$ cat src/rtl/fifo_stream_reader.sv
`default_nettype none
// ============================================================================
// Module   : fifo_stream_reader
// Purpose  : Reads a burst of 'len' bytes from a synchronous FIFO (1-cycle
//            read latency) and forwards them on a valid/ready byte stream
//            through a 3-entry output buffer.
// Options  : define FSR_PARITY_EN to add out_parity (XOR of out_data).
// Revision : 1.0  initial release
// ============================================================================
module fifo_stream_reader (
  input  logic       clk,
  input  logic       rst,
  input  logic       start,
  input  logic [4:0] len,
  output logic       fifo_rd_en,
  input  logic       fifo_empty,
  input  logic [7:0] fifo_rd_data,
  output logic       out_valid,
  input  logic       out_ready,
  output logic [7:0] out_data,
  output logic       busy,
  output logic       done
`ifdef FSR_PARITY_EN
  ,
  output logic       out_parity
`endif
);

  localparam logic [4:0] c_max_len   = 5'd16;
  localparam logic [2:0] c_buf_depth = 3'd3;

  typedef enum logic [1:0] {
    S_IDLE  = 2'd0,
    S_RUN   = 2'd1,
    S_DRAIN = 2'd2,
    S_DONE  = 2'd3
  } state_t;

  state_t      r_state;
  state_t      w_state_nxt;
  logic [4:0]  r_len;
  logic [4:0]  r_issued;
  logic [4:0]  r_delivered;
  logic        r_inflight;     // a read was issued last cycle; data arrives now
  logic [7:0]  r_buf [0:2];    // r_buf[0] is the stream head
  logic [7:0]  w_buf_nxt [0:2];
  logic [1:0]  r_count;
  logic [1:0]  w_count_nxt;
  logic [1:0]  w_wr_idx;
  logic        r_parity;
  logic [4:0]  w_len_clamped;
  logic [2:0]  w_pending;
  logic        w_rd_en;
  logic        w_push;
  logic        w_pop;
  logic        w_last_xfer;

  // Burst length saturates at 16 words.
  assign w_len_clamped = (len > c_max_len) ? c_max_len : len;

  // Words already buffered plus the one possibly in flight must leave room.
  assign w_pending = {1'b0, r_count} + {2'b00, r_inflight};

  // Read strobe: only in RUN, never on an empty FIFO, never past len, never
  // when the buffer could overflow, and never while reset is held.
  assign w_rd_en = (r_state == S_RUN) && !fifo_empty && (r_issued < r_len) &&
                   (w_pending < c_buf_depth) && !rst;

  assign w_push      = r_inflight;
  assign w_pop       = out_valid && out_ready;
  assign w_last_xfer = w_pop && ((r_delivered + 5'd1) == r_len);

  // Outputs are held at their reset values while rst is asserted.
  assign fifo_rd_en = w_rd_en;
  assign out_valid  = (r_count != 2'd0) && !rst;
  assign out_data   = rst ? 8'h00 : r_buf[0];
  assign busy       = (r_state != S_IDLE) && !rst;
  assign done       = (r_state == S_DONE) && !rst;
`ifdef FSR_PARITY_EN
  assign out_parity = rst ? 1'b0 : r_parity;
`endif

  // Next-state logic for the burst sequencer.
  always_comb begin
    w_state_nxt = r_state;
    case (r_state)
      S_IDLE: begin
        if (start) begin
          w_state_nxt = (w_len_clamped == 5'd0) ? S_DONE : S_RUN;
        end
      end
      S_RUN: begin
        if (r_issued == r_len) begin
          w_state_nxt = S_DRAIN;
        end
      end
      S_DRAIN: begin
        if (w_last_xfer) begin
          w_state_nxt = S_DONE;
        end
      end
      S_DONE: begin
        w_state_nxt = S_IDLE;
      end
      default: begin
        w_state_nxt = S_IDLE;
      end
    endcase
  end

  // Output buffer update: pop shifts toward the head, push lands after the
  // last surviving entry.
  always_comb begin
    w_buf_nxt   = r_buf;
    w_count_nxt = r_count;
    w_wr_idx    = r_count;
    if (w_pop) begin
      w_buf_nxt[0] = r_buf[1];
      w_buf_nxt[1] = r_buf[2];
      w_wr_idx     = r_count - 2'd1;
    end
    if (w_push) begin
      case (w_wr_idx)
        2'd0:    w_buf_nxt[0] = fifo_rd_data;
        2'd1:    w_buf_nxt[1] = fifo_rd_data;
        2'd2:    w_buf_nxt[2] = fifo_rd_data;
        default: w_buf_nxt[2] = r_buf[2];
      endcase
    end
    w_count_nxt = r_count + {1'b0, w_push} - {1'b0, w_pop};
  end

  // State, counters, in-flight flag and buffer registers.
  always_ff @(posedge clk) begin
    if (rst) begin
      r_state     <= S_IDLE;
      r_len       <= 5'd0;
      r_issued    <= 5'd0;
      r_delivered <= 5'd0;
      r_inflight  <= 1'b0;
      r_count     <= 2'd0;
      r_parity    <= 1'b0;
      for (int i = 0; i < 3; i++) begin
        r_buf[i] <= 8'h00;
      end
    end else begin
      r_state    <= w_state_nxt;
      r_inflight <= w_rd_en;
      r_count    <= w_count_nxt;
      r_buf      <= w_buf_nxt;
      r_parity   <= ^w_buf_nxt[0];
      if (r_state == S_IDLE && start) begin
        r_len       <= w_len_clamped;
        r_issued    <= 5'd0;
        r_delivered <= 5'd0;
      end else begin
        if (w_rd_en) begin
          r_issued <= r_issued + 5'd1;
        end
        if (w_pop) begin
          r_delivered <= r_delivered + 5'd1;
        end
      end
    end
  end

`ifndef FSR_PARITY_EN
  // Parity register exists only for the optional output; keep it referenced.
  logic w_parity_unused;
  assign w_parity_unused = r_parity;
`endif

endmodule
`default_nettype wire
$ cat config.mk
export PLATFORM = ihp-sg13g2
export DESIGN_NAME = fifo_stream_reader
export DESIGN_NICKNAME = d
export VERILOG_FILES = /design/src/rtl/fifo_stream_reader.sv
export SDC_FILE = /design/constraint.sdc
export NUM_CORES = 1
export LEC_CHECK = 0
export BUFFER_PORTS_ARGS = -buffer_cell sg13g2_buf_2
export CORE_AREA = 20 20 129 132
export CTS_BUF_LIST = sg13g2_buf_4 sg13g2_buf_8
export CTS_CLUSTER_SIZE = 6
export DETAILED_ROUTE_END_ITERATION = 10
export DIE_AREA = 0 0 149 152
export GPL_TIMING_DRIVEN = 0
export SLEW_MARGIN = 20
export SYNTH_ARGS = -nofsm -noshare
export SYNTH_HDL_FRONTEND = slang
export SYNTH_SLANG_ARGS = --single-unit
export TNS_END_PERCENT = 1
$ cat constraint.sdc
create_clock -name clk -period 1.3 [get_ports clk]
set_clock_uncertainty 0.2 [all_clocks]
set_input_delay 0.065 -clock clk [delete_from_list [all_inputs] [get_ports clk]]
set_output_delay 0.065 -clock clk [all_outputs]
set_load 0.02 [all_outputs]
Yosys cells after proc, flatten, opt, wreduce, memory -nomap -nowiden
Cells that the tools add are included.
- bits in registers: 44
- bits in latches: 0
- memory bits (writable): 0
- memory bits (read-only): 0
- input port bits: 18
- output and inout bits: 12
- logic and storage cells: 61
- memories kept: 0
- $add $sub $neg: 6
- multipliers: 0
- divide/modulo/power cells: 0
- $lt $le $gt $ge: 3
- equality and inequality tests: 10
- shifts and indexed selects: 0
- multiplexer cells: 13
- bitwise gates (word level): 0
- reductions and logical operators: 20
- operator list (kind ; number):
    $mux 8 ; 4
    $mux 24 ; 1
    $mux 16 ; 1
    $add 5x1->5 const B ; 2
    $eq 5x5->1 ; 2
    $logic_and 1x1->1 ; 10
    $mux 2 ; 5
    $pmux 2 s4 ; 1
    $eq 2x2->1 const B ; 3
    $gt 5x5->1 const B ; 1
    $logic_not 5->1 ; 1
    $lt 5x5->1 ; 1
    $mux 5 ; 1
    $eq 2x1->1 const B ; 2
    $logic_not 2->1 ; 2
    $ne 2x2->1 const B ; 2
    $reduce_bool 2->1 ; 2
    $add 2x1->3 ; 1
    $lt 3x2->1 const B ; 1
    $reduce_and 3->1 ; 1
    $add 2x1->2 ; 1
    $logic_not 1->1 ; 2
    $ne 2x1->1 const B ; 1
    $reduce_and 2->1 ; 1
    other kinds (3) ; 3

Depth between registers and ports, before layout
Gate-level depths: netlist of run 1.
- depth in word-level cells: 7
- mapped depth: 8
- mapped depth without buffers: 5

Worst setup path after synthesis of run 1
Ideal clock, no wire load.
- path type: register to register
- start point: reg r_len[2]
- end point: reg r_issued[0]
- library setup time: 122 ps
- arrival: 1012 ps
- data required time: 978 ps
- setup slack: -33 ps
- cell stages (with the launch flop): 6
- path buffers: 0
- period minus slack after synthesis: 1333 ps
- path through: dfrbpq_1 nor2b_1 a221oi_1 o21ai_1 and4_1 mux2_1
- word-level cells in the longest chain between the ends: 4
- ends and longest elaborated chain (what ; RTL line ; RTL):
    from (decl) ; 41 ; logic [4:0] r_len;
    from (signal assigned) ; 153 ; r_len <= w_len_clamped;
    $lt 5x5->1 ; 66 ; assign w_rd_en = (r_state == S_RUN) && !fifo_empty && (r_issued < r_len) &&
    $logic_and 1x1->1 (2 in a row) ; 66 ;
    $logic_and 1x1->1 ; 67 ; (w_pending < c_buf_depth) && !rst;
    via fifo_rd_en ; 15 ; output logic fifo_rd_en,
    to (signal assigned) ; 158 ; r_issued <= r_issued + 5'd1;
    to (decl) ; 42 ; logic [4:0] r_issued;
The timed path passes the listed nets, and every way through them passes these cells.
A chain may end at the register's enable or synchronous reset.

Worst setup path after layout of run 1
- start point: in rst
- end point: reg r_issued[3]
- word-level cells in the longest chain between the ends: 2
- elaborated cells on any way between the ends: 3
- ends and longest elaborated chain (what ; RTL line ; RTL):
    from (decl) ; 12 ; input logic rst,
    $logic_not 1->1 ; 67 ;
    $logic_and 1x1->1 ; 67 ;
Parallel ways exist; a longest one is shown, timed or not.

==> impl_metrics.tcl, run 1 <==
set metrics [dict create \
    status "finished, violations left" \
    violations "negative setup slack" \
    drc 0 \
    p_leak_uw 0.369 \
    via_per_inst 5.42 \
    gp_congestion 0.496 \
    yosysUniqueCellTypes 32 \
    path_class "input pin to register" \
    synth_top_flop_cell "dfrbpq_1" \
    worst_pin_slew_ns 0.357 \
    die-area_um2 22600 \
    clk_pin_slew_ns 0.05 \
    yosys_register_bits 44 \
    layout_setup_ws_ns -0.107 \
    antennaDiodeCount 0 \
    dpl_cell_area_um2 5290 \
    cts_sinks 44 \
    slew_headroom_pct 85.8 \
    cp_max_fo 5 \
    ys_top_cells_by_area "dfrbpq_1, mux2_1, nor2_1" \
    slowest_stage "dlygate4sd3_1" \
    io_buffers 28 \
    overflow 0 \
    dp_hpwl_um 6370 \
    start_util_pct 40.5 \
    metal4_length_um 187 \
    vias 2175 \
    wl_per_cell_um 22.6 \
    rows 28 \
    num_tap_cells 0 \
    first_global_vias 2248 \
    drtIter0Drc 102 \
    clock_latency_ns 0.23 \
    worst_setup_path_end_kind "register" \
    reg2reg_slack_ns -0.10 \
    power.density_nw_per_um2 442 \
    io-pin-count 30 \
    netlist_area_um2 4640 \
    h-tree-depth 3 \
    synth_most_common_cell "dfrbpq_1" \
    track_usage_pct 5.67 \
    dp_cells 355 \
    maxCapViolCount 0 \
    hold_violations 0 \
    area_growth_pct 32.1 \
    place_worst_setup_slack_ns -0.699 \
    worstHoldPathType "input pin to register" \
    synth_top_area_share_pct 46.4 \
    antenna_found_initial 0 \
    cpMostUsedCell "and4_1" \
    synth_largest_area_cell "dfrbpq_1" \
    fmaxAchievable_mhz 711 \
    worstSetupStartpointType "input pin" \
    wl_metal2_um 5020 \
    ys_seq_area_share_pct 46.4 \
    final_util_pct 53.4 \
    core_um2 11500 \
    worstPathRequired_ns 1.22 \
    clock_path_buffers 2 \
    drv_fanout 0 \
    rsz0062_at_grt "yes" \
    die_x_um 149 \
    syn_inst 274 \
    die_h_um 152 \
    maxSlewViolCount 0 \
    cts_buffers 9 \
    grt_max_degree 9 \
    finalSetupViolCount 7 \
    yosysWarnings 1 \
    final_area_um2 6140 \
    final_cells 401 \
    routed_wl_um 9070 \
    drt-pass1-iter-count 4 \
    fin_nets 417 \
    path_cells "buf_8 > dlygate4sd3_1 > nor2b_2 > and3_2 > and4_1 > and4_1 > mux2_1" \
    cts_tree "built" \
    cpPeakStageDelay_ns 0.44 \
    syn_area_per_cell_um2 17.0 \
    arrival_ns 1.33 \
    antenna_left 0 \
    fin_crit_ns 1.41 \
    synth_common_cells "dfrbpq_1, nor2_1, nor2b_1" \
    metal3WireLength_um 3860 \
    setup_tns_ns -0.438 \
    grt_pass1_wl_um 14400 \
    ir_worst_vdd_uv 9900 \
    root_buffer "buf_4" \
    drive_gt1_share_pct 22.4 \
    period_share_pct 108 \
]
## registers in the layout (all words and copies together) (netlist names)
register	cells
r_issued	5
r_state	2
r_count	2
r_inflight	1
r_buf	24
r_delivered	5
r_len	5
## cells in the final DEF (no fill, tap or decap), drive strengths merged, types with 3 or more instances in the layout
cell type    Yosys  final
nor2b           35     35
dlygate4sd3      0     21
nand4            5      5
inv             11     15
xnor2            6      6
dfrbpq          44     44
xor2             4      4
nor3            20     20
a21oi            4      4
nor4             5      5
nor2            43     43
tiehi            1     44
mux2            29     29
a221oi           3      3
a22oi            4      4
nand2b           8      8
buf             14     73
and3             5      5
o21ai            7      7
and4             5      5
a21o             3      3
and2             5      5
nand2            6      6
or2              3      3
## layer usage
layer   vias to the layer above  share of wire [%]  GRT usage, %
Metal5                        -                  0             0
Metal4                        0                2.1             0
Metal3                       43                 43          8.77
Metal2                      960                 55          14.5
Metal1                     1172                  -             -
## power by group
| part | switching [uW] | internal (uW) |
|---|---|---|
| Sequential | 19.5 | 1860 |
| Combinational | 122 | 129 |
| Clock | 315 | 264 |
## cell type report
type,instances,area (um^2)
Timing Repair Buffer,72,929
Multi-Input combinational cell,204,2300
Inverter,11,61.7
Clock buffer,9,131
Clock inverter,4,21.8
Sequential cell,44,2170
Buffer,13,196
Tie cell,44,319
Fill cell,659,5350
## cell families (layout without fill, tap and decap cells)
family | Yosys count | count (layout) | share of synthesized area [%]
other cells | 1 | 44 | 0.156
flops | 44 | 44 | 46.4
xor+xnor | 10 | 10 | 3.13
buf+inv | 25 | 109 | 4.84
compound gates | 21 | 21 | 4.84
simple gates | 144 | 144 | 29.3
mux | 29 | 29 | 11.3
## worst paths after layout
path / from / end / cells past startpoint
min: rst / r_buf[12] / 4
max: rst / r_issued[3] / 7
min reg2reg: r_count[0] / r_count[1] / 2
max reg2reg: r_inflight / r_issued[3] / 7
## worst max-delay path: cells and delay by family
kind	cells	cell delay, ns
AND/OR/NAND/NOR	4	0.58
multiplexers	1	0.17
buffers and inverters	2	0.50
## timing repair
| item | in CTS | in global routing |
|---|---|---|
| setup buffers | 12 | 1 |
| hold buffers | 21 | 0 |
| gates resized for setup | 39 | 11 |
| endpoints found under the hold margin | 35 | 0 |
| setup endpoints to repair | 36 | 35 |
| pin swaps | 15 | 3 |
## stage by stage
step | total power [uW] | hold slack, ns
floorplan | 2020 | -0.0292
global placement | 2080 | 0.0552
detailed placement | 2090 | 0.0552
CTS | 2730 | 0.0374
global route | 2820 | -0.00151
finish | 2710 | 0.00902
No activity file was read; power rests on OpenSTA's default activity.
==> inputs of run 2 (changes only) <==
--- a/config.mk
+++ b/config.mk
@@ -6,13 +6,13 @@
 export NUM_CORES = 1
 export LEC_CHECK = 0
 export BUFFER_PORTS_ARGS = -buffer_cell sg13g2_buf_2
-export CORE_AREA = 20 20 129 132
+export CORE_AREA = 20 20 109 112
 export CTS_BUF_LIST = sg13g2_buf_4 sg13g2_buf_8
 export CTS_CLUSTER_SIZE = 6
 export DETAILED_ROUTE_END_ITERATION = 10
-export DIE_AREA = 0 0 149 152
+export DIE_AREA = 0 0 129 132
 export GPL_TIMING_DRIVEN = 0
-export SLEW_MARGIN = 20
+export PLACE_DENSITY = 0.82
 export SYNTH_ARGS = -nofsm -noshare
 export SYNTH_HDL_FRONTEND = slang
 export SYNTH_SLANG_ARGS = --single-unit
==> constraint.sdc (replaced) <==
create_clock -name clk -period 1.6 [get_ports clk]
set_clock_uncertainty 0.2 [all_clocks]
set_input_delay 0.08 -clock clk [delete_from_list [all_inputs] [get_ports clk]]
set_output_delay 0.08 -clock clk [all_outputs]
set_load 0.02 [all_outputs]
==> impl_metrics.tcl, run 2 (synthesis gave the netlist of run 1 again) <==
set metrics [dict create \
    io-pin-count 30 \
    routed_wl_um 8980 \
    first_global_vias 2165 \
    antenna_left 0 \
    maxCapViolCount 0 \
    arrival_ns 1.43 \
    status "completed" \
    r2r-end "r_buf[8]" \
    antennaDiodeCount 0 \
    path_class "register to register" \
    grt_max_degree 9 \
    antenna_found_initial 0 \
    period_share_pct 95.3 \
    dpl_cell_area_um2 5280 \
    place_worst_setup_slack_ns -0.456 \
    reg2reg_depth 11 \
    finalSetupViolCount 0 \
    core_um2 7720 \
    worstSetupStartpointType "register" \
    num_tap_cells 0 \
    start_util_pct 60.2 \
    die-area_um2 17000 \
    drt-pass1-iter-count 4 \
    final_util_pct 76.9 \
    drive_gt1_share_pct 16.6 \
    cp_max_fo 8 \
    gp_congestion 0.486 \
    endpoint "r_buf[8]" \
    area_growth_pct 27.9 \
    drc 0 \
    rsz0062_at_grt "no" \
    wl_metal2_um 5330 \
    r2r-start "r_count[0]" \
    maxSlewViolCount 0 \
    fill_cells 328 \
    regMostFlops "r_buf" \
    reg2reg_slack_ns 0.08 \
    vias 2156 \
    via_per_inst 5.42 \
    worstHoldPathType "input pin to register" \
    mostFrequentLayoutCells "dfrbpq_1, tiehi, nor2_1" \
    die_x_um 129 \
    power.density_nw_per_um2 368 \
    fin_crit_ns 1.52 \
    dp_hpwl_um 6310 \
    cts_buffers 9 \
    slew_headroom_pct 89.8 \
    cts_tree "built" \
    setup.worst_path.start "r_count[0]" \
    metal3WireLength_um 3340 \
    clk_pin_slew_ns 0.04 \
    hold_violations 0 \
    final_area_um2 5940 \
    whs_ns 0.0303 \
    worst_setup_path_end_kind "register" \
    io_buffers 28 \
    clock_latency_ns 0.23 \
    die_h_um 132 \
    overflow 0 \
    worstPathRequired_ns 1.50 \
    root_buffer "buf_4" \
    rows 23 \
    clock_path_buffers 2 \
    worst_pin_slew_ns 0.255 \
    drv_fanout 0 \
    metal4_length_um 310 \
    p_leak_uw 0.151 \
    ir_worst_vdd_uv 1810 \
    wl_per_cell_um 22.6 \
    track_usage_pct 7.47 \
    grt_pass1_wl_um 14200 \
    layout_setup_ws_ns 0.0752 \
    largest_reg_flops 24 \
    cts_sinks 44 \
    drtIter0Drc 112 \
    fin_nets 414 \
    fmaxAchievable_mhz 656 \
    p_total_uw 2190 \
    h-tree-depth 3 \
]
-- run 2: per-stage QoR --
| stage | std cells | setup TNS (ns) |
|---|---|---|
| 2_1_floorplan | 317 | 0 |
| 3_3_place_gp | 345 | 0 |
| 3_5_place_dp | 355 | -3.64 |
| 4_1_cts | 392 | 0 |
| 5_1_grt | 398 | 0 |
| 6_report | 398 | 0 |
-- run 2: final cells by class --
type	instances	area, um^2	share of cell area [%]
flip-flops and latches	44	2160	36.3
multi-input cells	204	2280	38.4
tie cells	44	319	5.38
inverters	11	59.9	1.01
repair buffers	68	806	13.6
clock inverters	4	21.8	0.367
plain buffers	14	165	2.78
clock buffers	9	131	2.20
-- run 2: how the worst min path moves through the flow --
stage	startpoint	end	slack [ns]	cells past startpoint
3_3_place_gp	len[0]	r_len[0]	0.06	3
2_1_floorplan	len[4]	r_len[4]	-0.01	2
4_1_cts	rst	r_len[1]	0.007	4
3_5_place_dp	len[0]	r_len[0]	0.06	3
6_report	rst	r_delivered[2]	0.03	5
5_1_grt	rst	r_delivered[2]	0.03	5
-- run 2: per-layer routing --
metal / part of all wire, % / vias up / track usage, %
Metal1: - / 1169 / -
Metal2: 59 / 948 / 20.7
Metal3: 37 / 39 / 9.96
Metal4: 3.5 / 0 / 0.403
Metal5: 0 / - / 0
-- run 2: timing repair --
action                                  4_1_cts  5_1_grt
endpoints found under the setup margin       14       11
hold endpoints to repair                     35        2
resized for setup                             7        9
pin swaps                                     1        2
setup buffers                                 1        5
hold buffers                                 23        1
-- run 2: worst max-delay path, stage by stage, from the launching register on --
cell and delay, ns:
dfrbpq_1 0.18, buf_4 0.09, buf_4 0.11, nor2_2 0.05, nor2_1 0.07, buf_4 0.11
buf_8 0.09, buf_4 0.11, buf_8 0.09, mux2_1 0.17, nor2b_1 0.09, nor3_2 0.05
-- run 2: power by group --
| part | switching (uW) | internal, uW | total [uW] |
|---|---|---|---|
| Clock | 249 | 214 | 463 |
| Sequential | 17.0 | 1510 | 1530 |
| Combinational | 98.1 | 98.9 | 197 |
| Total | 364 | 1820 | 2190 |
==> inputs of run 3 (changes only) <==
--- a/config.mk
+++ b/config.mk
@@ -6,13 +6,14 @@
 export NUM_CORES = 1
 export LEC_CHECK = 0
 export BUFFER_PORTS_ARGS = -buffer_cell sg13g2_buf_2
-export CORE_AREA = 20 20 109 112
+export CORE_AREA = 20 20 135 93
 export CTS_BUF_LIST = sg13g2_buf_4 sg13g2_buf_8
 export CTS_CLUSTER_SIZE = 6
 export DETAILED_ROUTE_END_ITERATION = 10
-export DIE_AREA = 0 0 129 132
+export DIE_AREA = 0 0 155 113
 export GPL_TIMING_DRIVEN = 0
-export PLACE_DENSITY = 0.82
+export PLACE_DENSITY = 0.81
+export SLEW_MARGIN = 25
 export SYNTH_ARGS = -nofsm -noshare
 export SYNTH_HDL_FRONTEND = slang
 export SYNTH_SLANG_ARGS = --single-unit
==> impl_metrics.tcl, run 3 (synthesis gave the netlist of run 1 again) <==
set metrics [dict create \
    r2r-start "r_count[1]" \
    area_growth_pct 27.4 \
    fill_cells 341 \
    routed_wl_um 9240 \
    slew_headroom_pct 89.7 \
    core_um2 7810 \
    mostFrequentLayoutCells "tiehi, dfrbpq_1, nor2_1" \
    drv_fanout 0 \
    rsz0062_at_grt "yes" \
    clock_path_buffers 2 \
    via_per_inst 5.44 \
    path_class "register to output port" \
    reg2reg_slack_ns 0.06 \
    antenna_found_initial 0 \
    comb_power_share_pct 9.0 \
    ir_worst_vdd_uv 4110 \
    seqPwrFrac_pct 69.6 \
    die_x_um 155 \
    first_global_vias 2234 \
    grt_pass1_wl_um 14400 \
    final_cells 395 \
    drc 0 \
    vias 2148 \
    layout_setup_ws_ns 0.0509 \
    cts_tree "built" \
    final_common_cell "tiehi" \
    clk_pin_slew_ns 0.05 \
    wl_per_cell_um 23.4 \
    dp_hpwl_um 6910 \
    dp_cells 355 \
    gp_congestion 0.504 \
    worstSetupStartpointType "register" \
    io_buffers 28 \
    clock_power_share_pct 21.4 \
    status "completed" \
    worst_setup_path_end_kind "output port" \
    power.density_nw_per_um2 371 \
    rows 18 \
    die_h_um 113 \
    hold_end "r_delivered[2]" \
    overflow 0 \
    worstHoldPathType "input pin to register" \
    num_tap_cells 0 \
    maxSlewViolCount 0 \
    io-pin-count 30 \
    worst_pin_slew_ns 0.258 \
    cts_sinks 44 \
    p_sw_share_pct 17.0 \
    antenna_left 0 \
    p_int_uw 1820 \
    worstPathRequired_ns 1.32 \
    largest_reg_flops 24 \
    fin_nets 411 \
    grt_max_degree 9 \
    reg2reg_depth 7 \
    h-tree-depth 3 \
    start_util_pct 59.5 \
    track_usage_pct 7.45 \
    p_leak_uw 0.155 \
    clock_latency_ns 0.24 \
    fin_crit_ns 1.55 \
    power_switching_uw 374 \
    r2r-end "r_buf[14]" \
    cp_max_fo 7 \
    finalSetupViolCount 0 \
    whs_path_depth 5 \
    drtIter0Drc 95 \
    cts_buffers 9 \
    maxCapViolCount 0 \
    die-area_um2 17500 \
    regMostFlops "r_buf" \
    arrival_ns 1.27 \
    drive_gt1_share_pct 16.7 \
    fmaxAchievable_mhz 646 \
    period_share_pct 96.8 \
    place_worst_setup_slack_ns -0.408 \
    root_buffer "buf_4" \
    worstHoldStart "rst" \
    hold_violations 0 \
    drt-pass1-iter-count 4 \
    antennaDiodeCount 0 \
]
==> run 3: cell count changes in the layout (fill, tap and decap cells not counted), sizes merged <==
cell  previous run  this run
buf             67        64
==> run 3: area by class of cell <==
cell class	instances	area [um^2]	area share (%)
tie cells	44	319	5.40
clock inverters	4	21.8	0.368
plain buffers	14	165	2.79
flip-flops and latches	44	2160	36.5
clock buffers	9	131	2.21
repair buffers	65	784	13.2
inverters	11	59.9	1.01
multi-input cells	204	2280	38.5
==> run 3: power by group through the flow <==
stage	combinational [uW]	clock [uW]	sequential, uW
floorplan	101	0	1540
CTS	188	472	1530
finish	198	470	1530
global route	217	518	1530
detailed placement	152	0	1550
global placement	143	0	1550
==> run 3: repair_timing <==
action,in CTS,in global routing
gates resized for setup,7,9
setup buffers,1,2
endpoints found under the hold margin,36,2
endpoints found under the setup margin,14,13
pin swaps,1,1
gates cloned,0,0
hold buffers,23,1
==> run 3: worst max-delay path, stage by stage, from the launching register on <==
cell and delay, ns:
dfrbpq_1 0.28, nor2b_1 0.14, or4_1 0.12, a21o_1 0.17
and4_1 0.20, buf_2 0.11
==> run 3: through the flow <==
stage	util, %	hold WS, ns	cell area (um^2)	setup TNS, ns	power [uW]
2_1_floorplan	-	-0.0142	4960	0	1640
3_3_place_gp	66.8	0.0671	5210	0	1690
3_5_place_dp	67.7	0.0677	5280	-3.34	1700
4_1_cts	74.9	0.00855	5850	0	2190
5_1_grt	75.8	0.0297	5920	-0.0547	2270
6_report	75.8	0.0328	5920	0	2200
==> run 3: how the worst max path moves through the flow <==
stage | startpoint | to | slack (ns) | cells after the start
floorplan | r_len[2] | r_issued[0] | 0.27 | 5
global placement | r_count[1] | r_buf[14] | 0.16 | 6
detailed placement | r_count[0] | r_buf[9] | -0.41 | 11
CTS | r_len[2] | fifo_rd_en | 0.002 | 5
global route | r_issued[2] | fifo_rd_en | -0.04 | 5
finish | r_len[3] | fifo_rd_en | 0.05 | 5
==> run 3: per-layer routing <==
metal   GRT usage [%]  vias to the layer above  wire, um
Metal5              0                        -         0
Metal4          0.163                        0       252
Metal3           12.0                       56      4200
Metal2           18.5                      926      4790
Metal1              -                     1166         -
